<file path="src/rtl/alu_sequencer.sv">
// alu_sequencer: micro-sequencer for the 8-bit accumulator / B-register / ALU
// datapath. Takes one instruction at a time over a valid/ready handshake and
// expands it into a fixed sequence of registered datapath control words. It
// also captures the ALU carry/zero flags and returns accumulator reads.
//
// Ports:
//   clk, rst_n         clock (rising edge), synchronous active-low reset
//   instr_valid/ready  instruction handshake; ready is high only in IDLE
//   instr_op/imm       opcode (3b) and immediate (8b), latched on accept
//   bus_drv/_en        value the sequencer drives onto the datapath bus
//   nLa, nLb           active-low loads of accumulator / B register
//   Ea, Eu             accumulator / ALU bus drive enables
//   sub                ALU subtract select
//   acc_bus            datapath bus readback
//   cf_in, zf_in       ALU carry / zero flags from the datapath
//   flag_c, flag_z     captured flags
//   out_data/out_valid accumulator value returned by OUT, one-cycle pulse
//   done               one-cycle pulse when an instruction retires
//   illegal            one-cycle pulse (with done) for opcode 11x
module alu_sequencer #(
  parameter int unsigned FLAG_LAT = 1
) (
  input  logic       clk,
  input  logic       rst_n,
  input  logic       instr_valid,
  output logic       instr_ready,
  input  logic [2:0] instr_op,
  input  logic [7:0] instr_imm,
  output logic [7:0] bus_drv,
  output logic       bus_drv_en,
  output logic       nLa,
  output logic       nLb,
  output logic       Ea,
  output logic       Eu,
  output logic       sub,
  input  logic [7:0] acc_bus,
  input  logic       cf_in,
  input  logic       zf_in,
  output logic       flag_c,
  output logic       flag_z,
  output logic [7:0] out_data,
  output logic       out_valid,
  output logic       done,
  output logic       illegal
);

  localparam int unsigned OP_W   = 3;
  localparam int unsigned DATA_W = 8;
  localparam int unsigned CNT_W  = 3;

  localparam logic [OP_W-1:0] OP_NOP  = 3'b000;
  localparam logic [OP_W-1:0] OP_LDA  = 3'b001;
  localparam logic [OP_W-1:0] OP_ADD  = 3'b010;
  localparam logic [OP_W-1:0] OP_SUB  = 3'b011;
  localparam logic [OP_W-1:0] OP_OUT  = 3'b100;
  localparam logic [OP_W-1:0] OP_CLRF = 3'b101;

  typedef enum logic [2:0] {
    S_IDLE  = 3'd0,
    S_LDA   = 3'd1,
    S_LDB   = 3'd2,
    S_EXE   = 3'd3,
    S_WAITF = 3'd4,
    S_OUT   = 3'd5,
    S_DONE  = 3'd6
  } state_t;

  state_t state;
  state_t next_state;

  logic [OP_W-1:0]  op_q;
  logic [CNT_W-1:0] cnt_q;
  logic             accept_c;
  logic             flag_sample_c;

  // Next-cycle values of the registered outputs
  logic              ready_d;
  logic [DATA_W-1:0] bus_drv_d;
  logic              bus_drv_en_d;
  logic              nla_d;
  logic              nlb_d;
  logic              ea_d;
  logic              eu_d;
  logic              sub_d;
  logic              out_valid_d;
  logic              done_d;
  logic              illegal_d;

  assign accept_c      = instr_valid & instr_ready;
  assign flag_sample_c = (state == S_WAITF) && (cnt_q == CNT_W'(1));

  // State register
  always_ff @(posedge clk) begin
    if (!rst_n) begin
      state <= S_IDLE;
    end else begin
      state <= next_state;
    end
  end

  // Next-state logic
  always_comb begin
    next_state = state;
    case (state)
      S_IDLE: begin
        if (accept_c) begin
          case (instr_op)
            OP_LDA:         next_state = S_LDA;
            OP_ADD, OP_SUB: next_state = S_LDB;
            OP_OUT:         next_state = S_OUT;
            default:        next_state = S_DONE;
          endcase
        end
      end
      S_LDA:   next_state = S_DONE;
      S_LDB:   next_state = S_EXE;
      S_EXE:   next_state = S_WAITF;
      S_WAITF: if (flag_sample_c) next_state = S_DONE;
      S_OUT:   next_state = S_DONE;
      S_DONE:  next_state = S_IDLE;
      default: next_state = S_IDLE;
    endcase
  end

  // Output decode of the state about to be entered, so that every control
  // line is a flop that is valid for exactly the cycle spent in its state.
  always_comb begin
    ready_d      = 1'b0;
    bus_drv_d    = '0;
    bus_drv_en_d = 1'b0;
    nla_d        = 1'b1;
    nlb_d        = 1'b1;
    ea_d         = 1'b0;
    eu_d         = 1'b0;
    sub_d        = 1'b0;
    out_valid_d  = 1'b0;
    done_d       = 1'b0;
    illegal_d    = 1'b0;
    case (next_state)
      S_IDLE: ready_d = 1'b1;
      // S_LDA / S_LDB are entered only from IDLE on the accept edge, so the
      // immediate is taken straight from the instruction port.
      S_LDA: begin
        bus_drv_d    = instr_imm;
        bus_drv_en_d = 1'b1;
        nla_d        = 1'b0;
      end
      S_LDB: begin
        bus_drv_d    = instr_imm;
        bus_drv_en_d = 1'b1;
        nlb_d        = 1'b0;
      end
      S_EXE: begin
        eu_d  = 1'b1;
        nla_d = 1'b0;
        sub_d = (op_q == OP_SUB);
      end
      S_OUT: ea_d = 1'b1;
      S_DONE: begin
        done_d      = 1'b1;
        out_valid_d = (state == S_OUT);
        illegal_d   = (state == S_IDLE) && (instr_op[2:1] == 2'b11);
      end
      default: ;
    endcase
  end

  // Registered outputs, latched opcode, flag wait counter and captures
  always_ff @(posedge clk) begin
    if (!rst_n) begin
      instr_ready <= 1'b1;
      bus_drv     <= '0;
      bus_drv_en  <= 1'b0;
      nLa         <= 1'b1;
      nLb         <= 1'b1;
      Ea          <= 1'b0;
      Eu          <= 1'b0;
      sub         <= 1'b0;
      out_valid   <= 1'b0;
      done        <= 1'b0;
      illegal     <= 1'b0;
      flag_c      <= 1'b0;
      flag_z      <= 1'b0;
      out_data    <= '0;
      op_q        <= OP_NOP;
      cnt_q       <= '0;
    end else begin
      instr_ready <= ready_d;
      bus_drv     <= bus_drv_d;
      bus_drv_en  <= bus_drv_en_d;
      nLa         <= nla_d;
      nLb         <= nlb_d;
      Ea          <= ea_d;
      Eu          <= eu_d;
      sub         <= sub_d;
      out_valid   <= out_valid_d;
      done        <= done_d;
      illegal     <= illegal_d;

      if (accept_c) begin
        op_q <= instr_op;
      end

      // Counter holds FLAG_LAT on the first WAITF cycle; flags are sampled
      // in the WAITF cycle where it reads 1.
      if (state == S_EXE) begin
        cnt_q <= CNT_W'(FLAG_LAT);
      end else if (state == S_WAITF) begin
        cnt_q <= cnt_q - CNT_W'(1);
      end

      if (flag_sample_c) begin
        flag_c <= cf_in;
        flag_z <= zf_in;
      end else if (accept_c && (instr_op == OP_CLRF)) begin
        flag_c <= 1'b0;
        flag_z <= 1'b0;
      end

      if (state == S_OUT) begin
        out_data <= acc_bus;
      end
    end
  end

endmodule

</file>
<file path="config.mk">
export PLATFORM = ihp-sg13g2
export DESIGN_NAME = alu_sequencer
export DESIGN_NICKNAME = d
export VERILOG_FILES = /design/src/rtl/alu_sequencer.sv
export SDC_FILE = /design/constraint.sdc
export NUM_CORES = 1
export LEC_CHECK = 0
export ABC_AREA = 0
export BUFFER_PORTS_ARGS = -buffer_cell sg13g2_buf_4
export CAP_MARGIN = 20
export CORE_MARGIN = 20
export CORE_UTILIZATION = 55
export DETAILED_ROUTE_END_ITERATION = 8
export PLACE_DENSITY = 0.93
export SYNTH_ARGS = -nofsm -noshare
export SYNTH_HDL_FRONTEND = slang
export SYNTH_SLANG_ARGS = --single-unit
export TNS_END_PERCENT = 30
</file>
<file path="constraint.sdc">
create_clock -name clk -period 2.61 [get_ports clk]
set_input_delay 0 -clock clk [delete_from_list [all_inputs] [get_ports clk]]
set_output_delay 0 -clock clk [all_outputs]
set_load 0.05 [all_outputs]
</file>
==> metrics.cfg, run 1 <==
[critical_path]
path_class=reg2reg
crit_chain=buf_1 > nand2_1 > and2_1 > or4_1 > buf_1 > nor3_2
arrival_ps=1510
crit_slowest_cell=or4_1
end_kind=register
cp_slowest_stage_delay_ps=300
crit_top_cell=buf_1
critPathTopFamily=simple AND/OR/NAND/NOR gates
cp-start-kind=register
crit_fanout=7
cp.required_ps=2690
crit_buf_inv=2

[sta]
hold-worst-slack_ps=36.20
finalMaxSlewViolations=0
worstMarginPinSlew_ps=279.5
drv_fanout=0
slew_headroom_pct=88.85
rsz0062_at_grt=false
setup_viol=0
period_needed_ps=1428
clock_skew_ps=8.486
finalSetupTns_ps=0
period_share_pct=54.70
finalHoldViolCount=0
max_clock_freq_mhz=700.5

[die]
num_io_pins=52
rows=18
start_util_pct=60.68
die_w_um=114.5
core_um2=5030
n_tap_cell=0
die_area_um2=13110
die_h_um=114.5

[global_route]
grt_overflow_total=0
metal3_usage_pct=11.91
grt_max_degree=9
antenna_found_initial=0
grt_use_total_pct=9.155
use_metal2_pct=25.92
grt.busiest_layer=Metal2
grt_pass1_wl_mm=12.42
grt_pass1_vias=1615
use_metal4_pct=0.6724

[cells_and_area]
drive_above_1_share_pct=26.01
nNetsFinal=296
n_antenna_cell=0
area_growth_syn_to_layout_pct=44.05
n_fill_cell=152

[drt]
vias=1615
routed_wl_mm=8.126
metal3_length_mm=3.047
wl_per_cell_um=29.77
metal2_length_mm=4.420
drc=0
drtIter0Drc=204
dr_wl_metal4_um=657
drt-vias-per-instance=5.916
first_pass_iters=4
drtAntennaViolNets=0

[synth]
synth_top_area_share_pct=59.39
syn_avg_cell_area_um2=19.32
synth_ff_type=dfrbpq_1
synth_seq_cells=37
syn-cell-area_um2=3052
synth_area_leaders=dfrbpq_1, mux2_1, nor3_2
ys_seq_area_share_pct=59.39
synthDistinctLibCells=31
yosys-top-cells-count=dfrbpq_1, nand2_1, inv_1
ys_warn_count=1
synth.most_common_cell=dfrbpq_1
syn_inst=158
yosysTopAreaCell=dfrbpq_1

[run_status]
outcome=finished, final reports clean

[clock_tree]
clock_latency_ps=230
cts_tree=done
cts-root-buf=buf_4
cts-htree-levels=3
cts_setup_buffers=0
clock_path_buffers=2
cts_num_sinks=37
clkSlewWorstSetupHoldPaths_ps=50
cts_buffers=9

[hold_path]
hp-class=in2reg

[place]
port_buffers=51
hpwl_mm=5.221
gp_congestion=0.4811

[flow_run]
max_cap_viol_count=0

[power_and_ir_drop]
power.density_nw_per_um2=316.9
p_leak_nw=80.04
peakVddDrop_mv=1.742

==> cells in the final DEF (no fill, tap or decap), types with 2 or more instances in the layout <==
master / n
a21o_1: 2
a21oi_1: 10
and2_1: 11
buf_1: 10
buf_4: 60
dfrbpq_1: 37
dlygate4sd3_1: 14
inv_1: 17
mux2_1: 8
nand2_1: 15
nand3_1: 4
nand4_1: 5
nor2_1: 6
nor2b_1: 2
nor3_1: 2
nor3_2: 8
nor4_1: 4
o21ai_1: 7
or2_1: 2
or4_1: 2
tiehi: 37
xor2_1: 2
==> logic make-up (layout without fill, tap and decap cells) <==
kind of cell              Yosys count  in the layout  share of synthesized area (%)
muxes                               8              8                          4.756
AOI/OAI and AO/OA                  22             22                          7.193
buffers and inverters              23            102                          6.302
DFF                                37             37                          59.39
xor gates and xnor gates            2              2                         0.9513
other                               1             37                         0.2378
and+or+nand+nor                    65             65                          21.17
==> metal layers <==
layer / vias to the layer above / share of wire, %
Metal1: 754 / -
Metal2: 761 / 54
Metal3: 100 / 37
Metal4: 0 / 8.1
Metal5: - / 0
==> worst register-to-register path: stages (launching register included) <==
cell and delay, ps:
dfrbpq_1 240, buf_1 210, nand2_1 120, and2_1 130, or4_1 300, buf_1 180, nor3_2 110
==> metrics by stage <==
step	cell area, um^2	util (%)	total power, mW	setup slack (ps)	instances
floorplan	3313	-	1.018	1527	194
global placement	4021	79.94	1.087	1395	247
detailed placement	4021	79.94	1.100	1288	247
CTS	4396	87.41	1.368	1284	273
global route	4396	87.41	1.435	1093	273
finish	4396	87.41	1.393	1182	273
==> state kept, by name (all words and copies together), names as in the netlist, 3 cells and up <==
register,count
bus_drv,8
out_data,8
cnt_q,3
op_q,3
state,3
==> where the power goes <==
part	internal, mW	switching, mW
logic	0.103	0.168
registers	0.828	0.0230
clock network	0.130	0.141
total	1.06	0.332
==> repair_timing <==
| action | CTS | global route |
|---|---|---|
| gates resized for setup | 0 | 0 |
| hold endpoints to repair | 14 | 0 |
| hold buffers | 14 | 0 |
==> path summary, 6_finish.rpt <==
| kind | slack, ps | from | end | cells past startpoint |
|---|---|---|---|---|
| max reg2reg | 1180 | state[1] | bus_drv[0] | 6 |
| max | 1180 | state[1] | bus_drv[0] | 6 |
| min | 40 | acc_bus[1] | out_data[1] | 3 |
| min reg2reg | 270 | op_q[2] | sub | 1 |
==> layout make-up <==
class,instances,area [um^2],share of cell area [%]
clock inverters,3,16.33,0.3714
clock buffers,9,130.6,2.972
inverters,15,87.09,1.981
flip-flops and latches,37,1813,41.23
repair buffers,75,1041,23.69
multi-input cells,97,1040,23.65
tie cells,37,268.5,6.108
(Power assumes the default switching activity.)
==> run 2, diff against run 1 <==
ABC_AREA = 1   (was 0)
CORE_UTILIZATION = 46   (was 55)
PLACE_DENSITY = 0.85   (was 0.93)
clock period = 1.2 ns   (was 2.61 ns; I/O delays follow)
==> metrics.cfg, run 2 <==
[sta]
clock_skew_ps=8.094
hold-worst-slack_ps=10.28
setup_viol=0
drv_fanout=0
max_clock_freq_mhz=901.5
slew_headroom_pct=93.42
finalMaxSlewViolations=0
finalSetupTns_ps=0
period_needed_ps=1109
finalHoldViolCount=0
worstMarginPinSlew_ps=165.1
period_share_pct=92.44

[synth]
yosys-top-cells-count=dfrbpq_1, inv_1, a21oi_1
syn-cell-area_um2=2861
synth.most_common_cell=dfrbpq_1
synth_ff_type=dfrbpq_1
synth_top_area_share_pct=63.35
syn_inst=166
synth_seq_cells=37
synth-simple-area-share_pct=16.36
synth_xor_area_share_pct=1.015
yosysTopAreaCell=dfrbpq_1
synth_compound_area_share_pct=11.10
ys_warn_count=1
ys_seq_area_share_pct=63.35
synth_area_leaders=dfrbpq_1, a21oi_1, inv_1
synth_comb_area_leader=simple AND/OR/NAND/NOR gates
synthDistinctLibCells=19
syn_avg_cell_area_um2=17.24
muxShareOfSynthArea_pct=0

[global_route]
grt_max_degree=9
grt_pass1_wl_mm=8.661
grt_overflow_total=0
grt_use_total_pct=5.740
grt_pass1_vias=1359
antenna_found_initial=0

[hold_path]
hp-class=in2reg
whs_path_depth=3

[cells_and_area]
area_growth_syn_to_layout_pct=55.23
final_cell_mix=buf_4, tiehi, dfrbpq_1
n_antenna_cell=0
nNetsFinal=317
drive_above_1_share_pct=29.25
fin_util_pct=75.09
n_fill_cell=259
final_common_cell=buf_4
reg.largest.list=bus_drv: 8 flops, out_data: 8 flops

[drt]
routed_wl_mm=5.714
drc=0
drtAntennaViolNets=0
wl_per_cell_um=19.44
vias=1358
first_pass_iters=4
drt-vias-per-instance=4.619
dr_wl_metal4_um=71
drtIter0Drc=44
metal3_length_mm=2.131
metal2_length_mm=3.511

[critical_path]
cp.required_ps=1290
reg2reg_slack_ps=90
r2r_start=state[2]
arrival_ps=1200
cp-start-kind=register
end_kind=register
r2r_cells=9
r2r-end=bus_drv[7]
endpoint=bus_drv[7]
path_class=reg2reg
crit_fanout=6
crit_start=state[2]

[power_and_ir_drop]
power.density_nw_per_um2=894.3
p_leak_nw=127.4
clkPwrFrac_pct=14.0
peakVddDrop_mv=7.134
switching_share_pct=28.41
combPwrFrac_pct=31.4
switching_power_mw=1.129
power.share.sequential_pct=54.6
p_int_mw=2.844

[clock_tree]
clkSlewWorstSetupHoldPaths_ps=40
cts_num_sinks=37
cts-htree-levels=3
cts_buffers=9
cts-root-buf=buf_4
clock_path_buffers=2
cts_tree=done
clock_latency_ps=220

[die]
start_util_pct=48.37
n_tap_cell=0
rows=20
core_um2=5915
die_area_um2=14130
num_io_pins=52
die_w_um=118.9
die_h_um=118.9

[place]
gp_congestion=0.5041
port_buffers=51
hpwl_mm=4.174

[run_status]
outcome=finished, final reports clean

[flow_run]
max_cap_viol_count=0

## run 2: cell families after synthesis
family	count (synthesis)
flip-flops	37
other	1
XOR/XNOR	2
AND/OR/NAND/NOR	54
buffers and inverters	37
AO/OA/AOI/OAI	35
## run 2: power by group through the flow
stage,clock network (mW),logic (mW),registers (mW)
3_5_place_dp,0,1.15,2.18
5_1_grt,0.616,1.35,2.19
4_1_cts,0.574,1.21,2.16
3_3_place_gp,0,1.13,2.18
6_report,0.555,1.25,2.17
2_1_floorplan,0,0.453,2.47
## run 2: how the worst min path moves through the flow
stage                            start          end
after floorplan           instr_imm[0]   bus_drv[0]
after global placement    instr_imm[1]   bus_drv[1]
after detailed placement  instr_imm[4]   bus_drv[4]
after CTS                   acc_bus[7]  out_data[7]
after global routing        acc_bus[7]  out_data[7]
final                       acc_bus[7]  out_data[7]
## run 2: timing repair
action,4_1_cts,5_1_grt
setup buffers,0,2
resized for setup,0,10
hold buffers,22,0
hold endpoints to repair,20,0
endpoints found under the setup margin,0,11
## run 2: per-layer routing
layer	GRT usage [%]	up-vias	part of all wire, %
Metal1	-	774	-
Metal2	16.90	572	61
Metal3	7.343	12	37
Metal4	0	0	1.2
Metal5	0	-	0
## run 2: worst max-delay path, cell delays in order (launching register included)
cell and delay, ps:
dfrbpq_2 220, inv_2 40, nor3_2 120, inv_2 60, nor2_2 100, nor3_1 70
nand2_1 60, nand3_1 100, buf_2 130, a21oi_1 80
## run 2: final cells by class
type                    count  area (um^2)  area share (%)
inverters                  33        192.3           4.330
repair buffers             84         1185           26.67
flip-flops and latches     37         1816           40.89
clock inverters             3        16.33          0.3676
tie cells                  37        268.5           6.046
multi-input cells          91        832.8           18.75
clock buffers               9        130.6           2.941
## run 2: through the flow
step | instances | power (mW) | setup slack [ps] | cell area [um^2]
after detailed placement | 258 | 3.330 | 68.92 | 3892
after global placement | 258 | 3.306 | 118.5 | 3892
after CTS | 292 | 3.943 | 46.17 | 4398
after global routing | 294 | 4.153 | -16.89 | 4442
after floorplan | 202 | 2.928 | 72.83 | 3123
final | 294 | 3.972 | 90.77 | 4442
==> run 3, diff against run 2 <==
CORE_ASPECT_RATIO = 1.1   (was unset)
==> metrics.cfg, run 3 (same netlist as run 2, synthesis figures left out) <==
[global_route]
grt_pass1_vias=1444
grt_max_degree=9
grt_use_total_pct=6.217
antenna_found_initial=0
grt_pass1_wl_mm=9.453
grt_overflow_total=0

[sta]
period_needed_ps=1121
clock_skew_ps=6.808
hold-worst-slack_ps=48.58
slew_headroom_pct=93.29
fin_ws_ps=79.07
drv_fanout=0
worstMarginPinSlew_ps=168.2
max_clock_freq_mhz=892.1
finalHoldViolCount=0
finalSetupTns_ps=0
setup_viol=0
period_share_pct=93.41
finalMaxSlewViolations=0

[critical_path]
path_class=reg2reg
reg2reg_slack_ps=80
crit_buf_inv=3
crit_chain=inv_1 > nand3_1 > inv_1 > nand3_1 > dlygate4sd3_1 > nor2_1
crit_slowest_cell=dlygate4sd3_1
endpoint=illegal
crit_start=state[1]
cp.required_ps=1300
arrival_ps=1230
cp_slowest_stage_delay_ps=390
r2r_cells=6
r2r_start=state[1]
end_kind=register
crit_cells=6
cp-start-kind=register
crit_fanout=4
r2r-end=illegal
critPathTopFamily=buffers and inverters

[clock_tree]
cts_num_sinks=37
cts_tree=done
clock_path_buffers=2
clock_latency_ps=230
clkSlewWorstSetupHoldPaths_ps=40
cts-htree-levels=3
cts-root-buf=buf_4
cts_buffers=9

[place]
numPlacedInstances=257
port_buffers=51
hpwl_mm=4.153
gp_congestion=0.5172
place_area_um2=3890
pre_cts_ws_ps=-15.74

[die]
core_um2=5944
n_tap_cell=0
num_io_pins=52
die_w_um=115.2
rows=21
die_area_um2=14140
die_h_um=122.7
start_util_pct=48.14

[cells_and_area]
final_area_um2=4445
fin_cells=294
final_common_cell=buf_4
multiInputGateArea_um2=829.2
final_cell_mix=buf_4, tiehi, dfrbpq_1
regArea_um2=1816
n_antenna_cell=0
reg.largest.list=bus_drv: 8 flops, out_data: 8 flops
area_growth_syn_to_layout_pct=55.36
fin_util_pct=74.79
n_fill_cell=255
drive_above_1_share_pct=28.57
nNetsFinal=317

[drt]
drtIter0Drc=117
dr_wl_metal4_um=141
metal2_length_mm=3.529
vias=1427
first_pass_iters=4
drc=0
routed_wl_mm=5.901
wl_per_cell_um=20.07
metal3_length_mm=2.230
drtAntennaViolNets=0
drt-vias-per-instance=4.854

[flow_run]
max_cap_viol_count=0

[power_and_ir_drop]
p_leak_nw=130.3
switching_share_pct=28.78
peakVddDrop_mv=18.39
power_mw=3.978
clkPwrFrac_pct=14.2
power.density_nw_per_um2=894.8
switching_power_mw=1.145
p_int_mw=2.833
power.share.sequential_pct=54.7
combPwrFrac_pct=31.1

[run_status]
outcome=finished, final reports clean

[hold_path]
whs_path_depth=5
hp-class=in2reg
min_from=instr_valid

## run 3: cell count changes in the layout (fill, tap and decap cells not counted), sizes merged
cell / before / now
dlygate4sd3: 22 / 23
buf: 71 / 70
## run 3: worst min path at each step
stage / end / slack, ps
after floorplan: bus_drv[0] / 80
after global placement: bus_drv[3] / 140
after detailed placement: bus_drv[1] / 140
after CTS: Ea / 50
after global routing: Ea / 40
final: Ea / 50
## run 3: repair_timing
action / 4_1_cts / 5_1_grt
pin swaps: 0 / 0
hold buffers: 23 / 0
setup buffers: 1 / 1
setup endpoints to repair: 4 / 8
gates resized for setup: 0 / 5
hold endpoints to repair: 21 / 0
## run 3: routing by layer
layer   vias up  part of all wire, %  global-route usage, %
Metal2      622                   60                  18.16
Metal3       34                   38                  8.086
Metal4        0                  2.4                      0
Metal5        -                    0                      0
Metal1      771                    -                      -
## run 3: power groups by stage
stage,Sequential [mW],Clock (mW),Combinational (mW)
after floorplan,2.47,0,0.453
after detailed placement,2.19,0,1.14
after global placement,2.18,0,1.13
after global routing,2.19,0.622,1.34
final,2.17,0.565,1.24
after CTS,2.17,0.572,1.21
## run 3: layout make-up
cell class	instances	share of cell area [%]
flip-flops and latches	37	40.86
repair buffers	84	26.86
multi-input cells	91	18.65
tie cells	37	6.041
inverters	33	4.286
clock buffers	9	2.939
clock inverters	3	0.3673
## run 3: tightest hold or removal path: cells and delay by family
| kind | cells | cell delay, ps |
|---|---|---|
| buffers and inverters | 1 | 60 |
| AND/OR/NAND/NOR | 4 | 180 |
